File: config.mk
export PLATFORM = ihp-sg13g2
export DESIGN_NAME = filt_scan
export DESIGN_NICKNAME = d
export VERILOG_FILES = /design/src/rtl/filt_scan.sv
export SDC_FILE = /design/constraint.sdc
export NUM_CORES = 1
export LEC_CHECK = 0
export BUFFER_PORTS_ARGS = -buffer_cell sg13g2_buf_4
export CORE_ASPECT_RATIO = 0.75
export CORE_MARGIN = 25
export CORE_UTILIZATION = 45
export DETAILED_ROUTE_END_ITERATION = 7
export HOLD_SLACK_MARGIN = 0.1
export RECOVER_POWER = 50
export SLEW_MARGIN = 20
export SYNTH_ARGS = -nofsm -noshare
export SYNTH_HDL_FRONTEND = slang
export SYNTH_SLANG_ARGS = --single-unit
File: constraint.sdc
create_clock -name clk -period 2.4 [get_ports clk]
set_input_delay 0.48 -clock clk [delete_from_list [all_inputs] [get_ports clk]]
set_output_delay 0.48 -clock clk [all_outputs]
set_load 0.05 [all_outputs]
File: src/rtl/filt_scan.sv
// filt_scan: multichannel debounce scheduler.
//
// One shared 4-state glitch filter is time-multiplexed across N raw inputs.
// A prescaler issues a scan tick every PRESCALE enabled cycles; each scan then
// services channels 0..N-1, one per clock. A channel's debounced level changes
// only after THRESH consecutive scans see the new level.
//
// Ports:
//   clk     in   system clock, rising edge
//   rst_n   in   asynchronous active-low reset
//   en      in   global enable; low freezes prescaler, scan and filter state
//   i       in   [N]   raw asynchronous inputs
//   y       out  [N]   debounced levels (registered)
//   chg     out  one-cycle pulse when a channel commits a level change
//   chg_ch  out  [IW]  channel index of the most recent commit
//   chg_val out  new level of the most recent commit
//   busy    out  high while a scan is in progress
module filt_scan #(
  parameter int unsigned N        = 4,
  parameter int unsigned THRESH   = 10,
  parameter int unsigned PRESCALE = 16
) (
  input  logic                 clk,
  input  logic                 rst_n,
  input  logic                 en,
  input  logic [N-1:0]         i,
  output logic [N-1:0]         y,
  output logic                 chg,
  output logic [$clog2(N)-1:0] chg_ch,
  output logic                 chg_val,
  output logic                 busy
);

  localparam int unsigned CW = $clog2(THRESH + 1);
  localparam int unsigned IW = $clog2(N);
  localparam int unsigned PW = $clog2(PRESCALE);

  localparam logic [PW-1:0] PcMax   = PW'(PRESCALE - 1);
  localparam logic [IW-1:0] IdxLast = IW'(N - 1);
  localparam logic [CW-1:0] CntLast = CW'(THRESH - 1);
  localparam logic [CW-1:0] CntOne  = CW'(1);

  typedef enum logic [0:0] {StIdle, StScan} scan_e;

  // Z = committed low, E = committed high; *1 = change pending.
  typedef enum logic [1:0] {FltZ0, FltZ1, FltE0, FltE1} flt_e;

  // ---------------------------------------------------------------------------
  // Input synchronizer, independent of en.
  // ---------------------------------------------------------------------------
  logic [N-1:0] is_meta_q, is_q;

  always_ff @(posedge clk or negedge rst_n) begin
    if (!rst_n) begin
      is_meta_q <= '0;
      is_q      <= '0;
    end else begin
      is_meta_q <= i;
      is_q      <= is_meta_q;
    end
  end

  // ---------------------------------------------------------------------------
  // Prescaler and scan controller.
  // ---------------------------------------------------------------------------
  scan_e          state_q, state_d;
  logic [PW-1:0]  pc_q, pc_d;
  logic [IW-1:0]  idx_q, idx_d;
  logic           tick;
  logic           svc;

  assign tick = en && (pc_q == PcMax);
  // A channel is serviced only on enabled cycles, so a frozen scan resumes
  // at the same idx without skipping or repeating a channel.
  assign svc  = en && (state_q == StScan);

  always_comb begin
    state_d = state_q;
    pc_d    = pc_q;
    idx_d   = idx_q;
    if (en) begin
      pc_d = tick ? '0 : pc_q + PW'(1);
      unique case (state_q)
        StIdle: begin
          if (tick) begin
            state_d = StScan;
          end
        end
        StScan: begin
          if (idx_q == IdxLast) begin
            state_d = StIdle;
            idx_d   = '0;
          end else begin
            idx_d = idx_q + IW'(1);
          end
        end
        default: begin
          state_d = StIdle;
          idx_d   = '0;
        end
      endcase
    end
  end

  always_ff @(posedge clk or negedge rst_n) begin
    if (!rst_n) begin
      state_q <= StIdle;
      pc_q    <= '0;
      idx_q   <= '0;
    end else begin
      state_q <= state_d;
      pc_q    <= pc_d;
      idx_q   <= idx_d;
    end
  end

  // ---------------------------------------------------------------------------
  // Shared filter engine: evaluates the serviced channel only.
  // ---------------------------------------------------------------------------
  flt_e [N-1:0]          st_q, st_d;
  logic [N-1:0][CW-1:0]  cnt_q, cnt_d;
  logic [N-1:0]          y_q, y_d;

  logic                  s;
  flt_e                  cur_st, nxt_st;
  logic [CW-1:0]         cur_cnt, nxt_cnt;
  logic                  nxt_y;
  logic                  commit;

  always_comb begin
    s       = is_q[idx_q];
    cur_st  = st_q[idx_q];
    cur_cnt = cnt_q[idx_q];
    nxt_st  = cur_st;
    nxt_cnt = cur_cnt;
    nxt_y   = y_q[idx_q];
    commit  = 1'b0;

    case (cur_st)
      FltZ0: begin
        if (s) begin
          nxt_st  = FltZ1;
          nxt_cnt = CntOne;
        end else begin
          nxt_cnt = '0;
        end
      end
      FltZ1: begin
        if (!s) begin
          nxt_st  = FltZ0;
          nxt_cnt = '0;
        end else if (cur_cnt == CntLast) begin
          nxt_st  = FltE0;
          nxt_cnt = '0;
          nxt_y   = 1'b1;
          commit  = 1'b1;
        end else begin
          nxt_cnt = cur_cnt + CntOne;
        end
      end
      FltE0: begin
        if (!s) begin
          nxt_st  = FltE1;
          nxt_cnt = CntOne;
        end else begin
          nxt_cnt = '0;
        end
      end
      FltE1: begin
        if (s) begin
          nxt_st  = FltE0;
          nxt_cnt = '0;
        end else if (cur_cnt == CntLast) begin
          nxt_st  = FltZ0;
          nxt_cnt = '0;
          nxt_y   = 1'b0;
          commit  = 1'b1;
        end else begin
          nxt_cnt = cur_cnt + CntOne;
        end
      end
      default: begin
        nxt_st  = FltZ0;
        nxt_cnt = '0;
        nxt_y   = 1'b0;
      end
    endcase
  end

  // Write back only the serviced slot; every other channel holds.
  always_comb begin
    st_d  = st_q;
    cnt_d = cnt_q;
    y_d   = y_q;
    if (svc) begin
      st_d[idx_q]  = nxt_st;
      cnt_d[idx_q] = nxt_cnt;
      y_d[idx_q]   = nxt_y;
    end
  end

  always_ff @(posedge clk or negedge rst_n) begin
    if (!rst_n) begin
      st_q  <= {N{FltZ0}};
      cnt_q <= '0;
      y_q   <= '0;
    end else begin
      st_q  <= st_d;
      cnt_q <= cnt_d;
      y_q   <= y_d;
    end
  end

  // ---------------------------------------------------------------------------
  // Commit reporting. chg is a single-cycle pulse (also cleared while en=0);
  // chg_ch/chg_val latch the most recent commit.
  // ---------------------------------------------------------------------------
  logic          chg_q, chg_d;
  logic [IW-1:0] chg_ch_q, chg_ch_d;
  logic          chg_val_q, chg_val_d;

  always_comb begin
    chg_d     = 1'b0;
    chg_ch_d  = chg_ch_q;
    chg_val_d = chg_val_q;
    if (svc && commit) begin
      chg_d     = 1'b1;
      chg_ch_d  = idx_q;
      chg_val_d = nxt_y;
    end
  end

  always_ff @(posedge clk or negedge rst_n) begin
    if (!rst_n) begin
      chg_q     <= 1'b0;
      chg_ch_q  <= '0;
      chg_val_q <= 1'b0;
    end else begin
      chg_q     <= chg_d;
      chg_ch_q  <= chg_ch_d;
      chg_val_q <= chg_val_d;
    end
  end

  assign y       = y_q;
  assign chg     = chg_q;
  assign chg_ch  = chg_ch_q;
  assign chg_val = chg_val_q;
  assign busy    = (state_q == StScan);

endmodule

### Word level (Yosys, flattened, before mapping)

Index checks and enable logic that the tools add are counted.

* $add $sub $neg: 3
* $lt $le $gt $ge: 2
* equal/unequal tests: 6
* muxes and demuxes: 45
* bitwise operators: 1
* reductions and logical operators: 6

Operators by type and width (count)
* 4-bit two-way mux: 6
* 2-bit two-way mux: 9
* 16-bit bitwise mux: 1
* 4-bit one-hot mux with 4 select lines: 1
* 1-bit two-way mux: 15
* 4-bit by 1-bit adder with 4-bit output, second input constant: 2
* 4-bit binary-select mux with 2-bit select: 1
* 8-bit bitwise mux: 1
* 4-bit demux with 2-bit select: 1
* 4-bit equality test, second input constant: 2
* 2-bit one-hot mux with 4 select lines: 1
* 2-bit equality test, second input constant: 3
* 1-bit one-hot mux with 2 select lines: 3
* 1-bit binary-select mux with 2-bit select: 2
* 2-bit binary-select mux with 2-bit select: 1
* 4-bit bitwise mux: 1
* 2-bit demux with 2-bit select: 1
* 1-bit logical AND: 4
* 2-bit by 3-bit less-than comparator with 1-bit output, second input constant: 1
* 2-bit by 1-bit adder with 2-bit output, second input constant: 1
* 1-bit demux with 2-bit select: 1
* 2-bit by 1-bit equality test with 1-bit output, second input constant: 1
* 2-bit by 1-bit >= comparator with 1-bit output, second input constant: 1
* 2-bit logical NOT: 1
* 2 further kinds: 2

* register bits: 47
* bits of input ports: 7
* word-level logic and storage cells: 80

### Logic depth before layout (Yosys ltp)

Gate-level depths: netlist of the first run.

* word-level depth: 8
* gate-level depth with buffers: 7

### Worst setup path before layout of the first run

No wires, ideal clock.

* path kind: input-to-reg
* from: input port en
* to: register cnt_q[0] (netlist bit)
* arrival: 1.230 ns
* data required time: 2.277 ns
* setup slack: 1.047 ns
* cell stages on the path: 3
* buffers on the path: 0
* cell sequence: nand2_1 -> nor3_1 -> mux2_1

* longest elaborated chain between the ends: 1

RTL lines
* start: declaration: line 25 `input logic en,`
* 1-bit logical AND: line 75 `assign svc = en && (state_q == StScan);`
* end signal: assignment: line 209 `cnt_q <= cnt_d;`
* end: declaration: line 121 `logic [N-1:0][CW-1:0] cnt_q, cnt_d;`

Every way passes these cells.
A chain may end at the register's enable or synchronous reset.

### Final worst setup path of the first run

* from: register idx_q[0]
* to: register chg_val_q, in the netlist chg_val

* longest elaborated chain between the ends: 7
* elaborated cells between the ends (all ways): 21
* classes of those cells: 3 x eq/ne; 17 x mux; 1 x reduce/logical

RTL lines
* start: declaration: line 68 `logic [IW-1:0] idx_q, idx_d;`
* start signal: assignment: line 113 `idx_q <= idx_d;`
* 4-bit binary-select mux with 2-bit select: line 133 `cur_cnt = cnt_q[idx_q];`
* 4-bit two-way mux (not written as such): line 133
* 4-bit equality test: line 152, 173
* 1-bit two-way mux: line 152, 173
* 1-bit two-way mux (on tied branches): line 170, 149
* 1-bit one-hot mux with 2 select lines: line 139 `case (cur_st)`
* 1-bit logical AND: line 226 `if (svc && commit) begin`
* end signal: assignment: line 241 `chg_val_q <= chg_val_d;`
* end: declaration: line 220 `logic chg_val_q, chg_val_d;`

Several ways; a longest one is shown, not always the timed one. The select of a mux whose other input is x is not followed.

==> impl_metrics.py, run 1 <==
metrics = {
    "synthesis": {
        "synth_mux_area_share_pct": 18.8,
        "synth_area_leaders": "dfrbpq_1 (60%), mux2_1 (10%), mux4_1 (7.9%)",
        "syn_area_um2": 3850,
        "synth-compound-area-share_pct": 4.15,
        "synth_top_area_share_pct": 59.8,
        "yosysSeqAreaShare_pct": 59.8,
        "synth_xor_area_share_pct": 3.77,
        "yosysTopAreaCell": "dfrbpq_1",
        "ys_ff_latch": 47,
        "syn_avg_cell_area_um2": 25.3,
        "synth_flop_cell": "dfrbpq_1",
        "syn_inst": 152,
        "synth_comb_area_leader": "multiplexers",
        "synth.distinct_cells": 29,
        "syn-num-nets": 159,
        "synth-simple-area-share_pct": 9.14,
        "synth_warnings": 1,
    },
    "min_path": {
        "hp-class": "reg -> reg",
        "hold_start": "is_meta_q[2]",
    },
    "pwr": {
        "p_leak_nw": 262,
        "power_mw": 2.32,
        "worst_ir_drop_vdd_mv": 4.13,
        "p_per_area_nw_per_um2": 560,
    },
    "routing": {
        "vias": 1216,
        "wl_metal4_um": 22,
        "routed_wl_mm": 5.55,
        "dr.pass1.iters": 6,
        "drc": 0,
        "routed.top_layer": "Metal4",
        "drt_iter0_markers": 68,
        "ant_nets": 0,
        "route.detailed.wl_per_inst_um": 30.2,
        "detail_route.vias_per_cell": 6.61,
        "dr_wl_metal3_mm": 2.85,
        "metal2_length_mm": 2.69,
    },
    "die": {
        "fp.dieH_um": 130,
        "fp.coreArea_um2": 8020,
        "start_util_pct": 48.0,
        "dieWidth_um": 157,
        "die-area_um2": 20400,
        "pin_count": 16,
        "tapCellCount": 0,
        "rows": 20,
    },
    "critical_path": {
        "critPathKind": "reg -> reg",
        "r2r_start": "idx_q[0]",
        "path_buf_inv": 1,
        "cp.required_ns": 2.50,
        "critPathMaxFanout": 8,
        "cpPeakStageDelay_ns": 0.33,
        "crit_path_cell_trace": "buf_2 > mux4_1 > nand2b_2 > nor4_1 > a21o_1 > a22oi_1",
        "start_kind": "register",
        "crit_arrival_ns": 1.78,
        "critPathTopFamily": "simple AND/OR/NAND/NOR gates",
        "cp-startpoint": "idx_q[0]",
        "crit_slowest_cell": "mux4_1",
        "critPathCaptureType": "register",
    },
    "clock_tree": {
        "cts_made_buffers": 9,
        "clk_pin_slew_ns": 0.05,
        "cts_sinks": 47,
        "cts_root_buf": "buf_4",
        "ctsHoldBuffers": 0,
        "post-cts-setup-buffers": 0,
        "clk_latency_ns": 0.23,
        "cts_resized": 0,
        "cts_tree": "built",
        "htreeDepth": 3,
        "cts_buffer_depth": 2,
    },
    "placement": {
        "port_buffers": 15,
        "dpl_cell_area_um2": 4020,
        "dp_hpwl_mm": 4.19,
        "gp_congestion": 0.489,
        "place_inst": 174,
    },
    "finish": {
        "stdcell_count": 184,
        "drive_gt1_share_pct": 13.6,
        "final_net_count": 192,
        "syn_to_final_growth_pct": 7.59,
        "final_area_um2": 4140,
        "finish.utilization_pct": 51.7,
        "diodes": 0,
    },
    "timing": {
        "min_period_ns": 1.68,
        "period_share_pct": 70.0,
        "setup_viol_count_final": 0,
        "finalSetupTns_ns": 0,
        "clock.fmax_ghz": 0.595,
        "max_slew_margin_pct": 79.2,
        "rsz0062_at_grt": "false",
        "drv_fanout": 0,
        "finalHoldViolCount": 0,
        "skew_ns": 0.00630,
        "worst_pin_slew_ns": 0.522,
        "drv_slew": 0,
    },
    "global_routing": {
        "grt_pass1_wl_mm": 9.02,
        "overflow": 0,
        "grtUsageTotal_pct": 4.03,
        "grt_max_degree": 9,
        "first_global_vias": 1355,
        "antenna_found_initial": 0,
    },
    "outcome": {
        "status": "finished clean",
    },
    "flow_run": {
        "drv_cap": 0,
    },
}
==> final cells by class <==
type / count / area, um2
Multi-Input combinational cell: 94 / 1380
Sequential cell: 47 / 2300
Inverter: 7 / 38.1
Fill cell: 442 / 3880
Timing Repair Buffer: 26 / 285
Clock buffer: 9 / 131
Clock inverter: 1 / 5.44
==> kinds of logic after synthesis <==
| logic type | count (synthesis) |
|---|---|
| AO/OA/AOI/OAI | 17 |
| AND/OR/NAND/NOR | 36 |
| buffers and inverters | 11 |
| flip-flops | 47 |
| XOR/XNOR | 10 |
| multiplexers | 31 |
==> per-stage QoR <==
step	worst slack [ns]	hold slack, ns
5_1_grt	0.590	0.200
3_5_place_dp	0.748	0.184
2_1_floorplan	1.05	0.184
4_1_cts	0.728	0.194
6_report	0.719	0.194
3_3_place_gp	0.812	0.185
==> routing by layer <==
metal	up-vias	GRT usage [%]
Metal2	559	8.66
Metal3	7	7.52
Metal1	650	-
Metal4	0	0
Metal5	-	0
==> final timing paths <==
| path | depth (start not counted) | slack [ns] | endpoint |
|---|---|---|---|
| min in group asynchronous | 1 | 0.58 | st_q[5] |
| setup / recovery | 6 | 0.72 | chg_val |
| hold reg to reg | 0 | 0.19 | is_q[2] |
| setup reg to reg | 6 | 0.72 | chg_val |
| hold / removal | 0 | 0.19 | is_q[2] |
| max in group asynchronous | 3 | 1.32 | st_q[6] |
==> sequential cells by signal, indices dropped and copies added, names as in the netlist <==
register and flops:
busy 1, chg 1, chg_ch 2, chg_val 1, cnt_q 16, idx_q 2
is_meta_q 4, is_q 4, pc_q 4, st_q 8, y 4
==> synth_stat cells (2+ instances only) <==
| master | count |
|---|---|
| dfrbpq_1 | 47 |
| mux2_1 | 22 |
| o21ai_1 | 10 |
| mux4_1 | 8 |
| nor2_1 | 8 |
| inv_1 | 7 |
| nand2_1 | 6 |
| xnor2_1 | 6 |
| a21oi_1 | 5 |
| and2_1 | 4 |
| nand3_1 | 4 |
| xor2_1 | 4 |
| and3_1 | 2 |
| buf_16 | 2 |
| nand2b_1 | 2 |
| nor3_2 | 2 |
==> power by group <==
group	internal, mW	switching (mW)
Sequential	1.31	0.0905
Clock	0.139	0.158
Combinational	0.323	0.305
Total	1.77	0.553
==> cell usage in the layout, fill, tap and decap left out, drive strengths merged <==
cell and instances:
dfrbpq 47, buf 31, mux2 23, o21ai 10, mux4 8, inv 8
nor2 8, nand2 7, xnor2 6, a21oi 5, xor2 4, and2 4
nand3 4, dlygate4sd2 4, nor3 3, nand2b 3, and3 2, nor4 2
or2 1, or4 1, nand4 1, a21o 1, a22oi 1
No activity file was read; power rests on OpenSTA's default activity.
==> inputs of run 2 (changes only) <==
Clock period 2.4 ns to 1.6 ns, I/O delays scaled along.
==> impl_metrics.py, run 2 (same netlist as run 1, synthesis figures left out) <==
metrics = {
    "finish": {
        "drive_gt1_share_pct": 15.1,
        "largest_register": "cnt_q",
        "biggestRegsByFlops": "cnt_q x16, st_q x8",
        "fillCellCount": 426,
        "final_net_count": 200,
        "multi_input_area_um2": 1380,
        "final_area_um2": 4210,
        "diodes": 0,
        "mostFrequentLayoutCell": "dfrbpq_1",
        "mostFrequentLayoutCells": "dfrbpq_1 (46), mux2_1 (22), buf_4 (19), buf_1 (17), o21ai_1 (10)",
        "regArea_um2": 2300,
        "stdcell_count": 192,
        "syn_to_final_growth_pct": 9.43,
        "largest_reg_flops": 16,
    },
    "routing": {
        "dr.pass1.iters": 4,
        "drc": 0,
        "vias": 1307,
        "route.detailed.wl_per_inst_um": 31.4,
        "detail_route.vias_per_cell": 6.81,
        "routed_wl_mm": 6.03,
        "ant_nets": 0,
        "drt_iter0_markers": 110,
    },
    "critical_path": {
        "cpPeakStageDelay_ns": 0.31,
        "crit_arrival_ns": 1.61,
        "crit_path_cell_trace": "buf_2 > mux4_1 > xor2_1 > and2_1 > and3_1 > mux2_1",
        "critPathTopFamily": "multiplexers",
        "cp.required_ns": 1.72,
        "critPathCaptureType": "register",
        "critPathMaxFanout": 7,
        "r2r_start": "idx_q[0]",
        "start_kind": "register",
        "crit_slowest_cell": "mux4_1",
        "path_buf_inv": 1,
        "critPathKind": "reg -> reg",
        "cp-startpoint": "idx_q[0]",
    },
    "global_routing": {
        "grt_pass1_wl_mm": 9.60,
        "antenna_found_initial": 0,
        "overflow": 0,
        "first_global_vias": 1412,
        "grt_max_degree": 9,
        "grtUsageTotal_pct": 4.33,
    },
    "clock_tree": {
        "cts_tree": "built",
        "clk_latency_ns": 0.24,
        "cts_buffer_depth": 2,
        "cts_root_buf": "buf_4",
        "htreeDepth": 3,
        "clk_pin_slew_ns": 0.04,
        "cts_sinks": 47,
        "cts_made_buffers": 9,
        "ctsHoldBuffers": 0,
    },
    "timing": {
        "min_period_ns": 1.49,
        "rsz0062_at_grt": "false",
        "finalHoldViolCount": 0,
        "whs_ns": 0.195,
        "period_share_pct": 93.3,
        "skew_ns": 0.00640,
        "drv_slew": 0,
        "clock.fmax_ghz": 0.670,
        "setup_viol_count_final": 0,
        "max_slew_margin_pct": 89.4,
        "finalSetupTns_ns": 0,
        "worst_pin_slew_ns": 0.267,
        "drv_fanout": 0,
        "fin_ws_ns": 0.107,
    },
    "placement": {
        "dp_hpwl_mm": 4.39,
        "dpl_cell_area_um2": 4080,
        "pre_cts_ws_ns": 0.0268,
        "port_buffers": 15,
        "gp_congestion": 0.484,
        "place_inst": 182,
    },
    "pwr": {
        "worst_ir_drop_vdd_mv": 8.35,
        "p_per_area_nw_per_um2": 844,
        "p_leak_nw": 262,
    },
    "die": {
        "dieWidth_um": 157,
        "rows": 20,
        "tapCellCount": 0,
        "start_util_pct": 48.0,
        "die-area_um2": 20400,
        "pin_count": 16,
        "fp.dieH_um": 130,
        "fp.coreArea_um2": 8020,
    },
    "min_path": {
        "hold_start": "is_meta_q[3]",
        "hp-class": "reg -> reg",
    },
    "flow_run": {
        "drv_cap": 0,
    },
    "outcome": {
        "status": "finished clean",
    },
}
==> run 2: area by class of cell <==
type	count	area share, %
timing repair buffer	34	8.40
clock inverter	1	0.129
inverter	7	0.904
sequential	47	54.7
clock buffer	9	3.10
multi-input combinational	94	32.8
==> run 2: what timing repair did <==
item | in CTS | in global routing
resized for setup | 0 | 1
setup endpoints to repair | 0 | 23
setup buffers | 0 | 0
==> run 2: through the flow <==
step	power, mW	util [%]
after global placement	3.06	50.9
after CTS	3.56	52.6
final	3.56	52.5
after floorplan	2.95	-
after global routing	3.70	52.5
after detailed placement	3.10	50.9
==> run 2: worst paths after layout <==
path                        endpoint  cells past startpoint  slack, ns
setup / recovery           cnt_q[11]                      6       0.11
hold / removal               is_q[3]                      0       0.20
setup reg to reg           cnt_q[11]                      6       0.11
hold reg to reg              is_q[3]                      0       0.20
max in group asynchronous   cnt_q[7]                      3       0.70
min in group asynchronous   cnt_q[8]                      1       0.37
==> run 2: routing by layer <==
metal,track usage [%],routed length [um],part of all wire (%)
Metal4,0,69,1.1
Metal5,0,0,0
Metal3,7.27,2870,48
Metal2,10.3,3100,51
==> run 2: power breakdown <==
part	switching (mW)	internal, mW	total [mW]
registers	0.142	1.96	2.10
clock network	0.255	0.209	0.464
logic	0.484	0.506	0.990
==> inputs of run 3 (changes only) <==
Settings changed: CORE_MARGIN 25 to 18, CORE_UTILIZATION 45 to 25.
==> impl_metrics.py, run 3 (same netlist as run 1, synthesis figures left out) <==
metrics = {
    "outcome": {
        "status": "finished clean",
    },
    "routing": {
        "ant_nets": 0,
        "detail_route.vias_per_cell": 6.50,
        "drt_iter0_markers": 92,
        "routed_wl_mm": 5.66,
        "dr.pass1.iters": 3,
        "drc": 0,
        "route.detailed.wl_per_inst_um": 29.5,
        "vias": 1248,
    },
    "critical_path": {
        "crit_arrival_ns": 1.52,
        "start_kind": "register",
        "critPathCaptureType": "register",
        "critPathMaxFanout": 7,
        "cp.required_ns": 1.66,
        "critPathKind": "reg -> reg",
    },
    "die": {
        "rows": 28,
        "fp.coreArea_um2": 15100,
        "pin_count": 16,
        "die-area_um2": 25700,
        "dieWidth_um": 179,
        "fp.dieH_um": 143,
        "start_util_pct": 25.4,
        "tapCellCount": 0,
    },
    "clock_tree": {
        "cts_root_buf": "buf_8",
        "clk_pin_slew_ns": 0.03,
        "cts_sinks": 47,
        "cts_resized": 0,
        "cts_buffer_depth": 2,
        "htreeDepth": 3,
        "cts_made_buffers": 9,
        "clk_latency_ns": 0.17,
        "ctsHoldBuffers": 0,
        "post-cts-setup-buffers": 0,
        "cts_tree": "built",
    },
    "global_routing": {
        "grt_max_degree": 9,
        "antenna_found_initial": 0,
        "grt_pass1_wl_mm": 8.85,
        "overflow": 0,
        "first_global_vias": 1386,
        "grtUsageTotal_pct": 3.22,
    },
    "finish": {
        "biggestRegsByFlops": "cnt_q x16, st_q x8",
        "mostFrequentLayoutCells": "dfrbpq_1 (46), mux2_1 (22), buf_1 (20), o21ai_1 (10), buf_8 (10)",
        "diodes": 0,
        "mostFrequentLayoutCell": "dfrbpq_1",
        "final_net_count": 200,
        "largest_reg_flops": 16,
        "largest_register": "cnt_q",
        "stdcell_count": 192,
        "drive_gt1_share_pct": 13.0,
        "syn_to_final_growth_pct": 11.5,
        "fillCellCount": 982,
    },
    "timing": {
        "max_slew_margin_pct": 89.3,
        "worst_pin_slew_ns": 0.268,
        "drv_fanout": 0,
        "min_period_ns": 1.47,
        "finalSetupTns_ns": 0,
        "finalHoldViolCount": 0,
        "clock.fmax_ghz": 0.681,
        "period_share_pct": 91.7,
        "rsz0062_at_grt": "false",
        "setup_viol_count_final": 0,
        "skew_ns": 0.00163,
        "drv_slew": 0,
    },
    "placement": {
        "place_inst": 182,
        "port_buffers": 15,
        "gp_congestion": 0.458,
        "dp_hpwl_mm": 4.19,
    },
    "pwr": {
        "p_leak_nw": 703,
        "p_per_area_nw_per_um2": 875,
        "worst_ir_drop_vdd_mv": 14.6,
    },
    "flow_run": {
        "drv_cap": 0,
    },
    "min_path": {
        "hp-class": "reg -> reg",
    },
}
## run 3: where the power goes
part           internal [mW]  total [mW]  switching (mW)
registers               1.97        2.11           0.142
logic                  0.502       0.962           0.459
clock network          0.414       0.686           0.271
total                   2.88        3.76           0.873
## run 3: worst max-delay path, cell delays in order (launching register included)
cell and delay, ns:
dfrbpq_2 0.27, buf_1 0.18, mux4_1 0.22, nand2_2 0.10
nor3_2 0.15, nand4_1 0.25, mux2_1 0.18
## run 3: path summary, 6_finish.rpt
path / from / to / slack [ns] / cells past startpoint
max reg2reg: idx_q[0] / chg_ch[0] / 0.13 / 6
max in group asynchronous: rst_n / cnt_q[2] / 0.66 / 3
min reg2reg: is_meta_q[0] / is_q[0] / 0.19 / 0
max: idx_q[0] / chg_ch[0] / 0.13 / 6
min: is_meta_q[0] / is_q[0] / 0.19 / 0
min in group asynchronous: rst_n / is_q[1] / 0.66 / 2
## run 3: final cells by class
type / count / area (um2) / share of cell area, %
sequential: 47 / 2300 / 53.7
multi-input combinational: 94 / 1380 / 32.2
timing repair buffer: 34 / 352 / 8.20
clock buffer: 9 / 212 / 4.95
inverter: 7 / 38.1 / 0.888
clock inverter: 1 / 5.44 / 0.127
## run 3: through the flow
step	setup WS (ns)	power [mW]	util, %	hold WS (ns)	instance area [um2]
finish	0.132	3.76	28.4	0.192	4290
global route	0.0603	3.92	28.4	0.194	4290
CTS	0.0538	3.78	28.5	0.192	4310
detailed placement	0.0661	3.08	27.0	0.184	4100
global placement	0.0841	3.07	27.0	0.184	4100
floorplan	0.309	2.95	-	0.184	3850
## run 3: metal layers
metal / GRT usage, % / wire [um] / vias up
Metal1: - / - / 667
Metal5: 0 / 0 / -
Metal3: 6.24 / 3110 / 4
Metal4: 0 / 5 / 0
Metal2: 6.65 / 2540 / 577
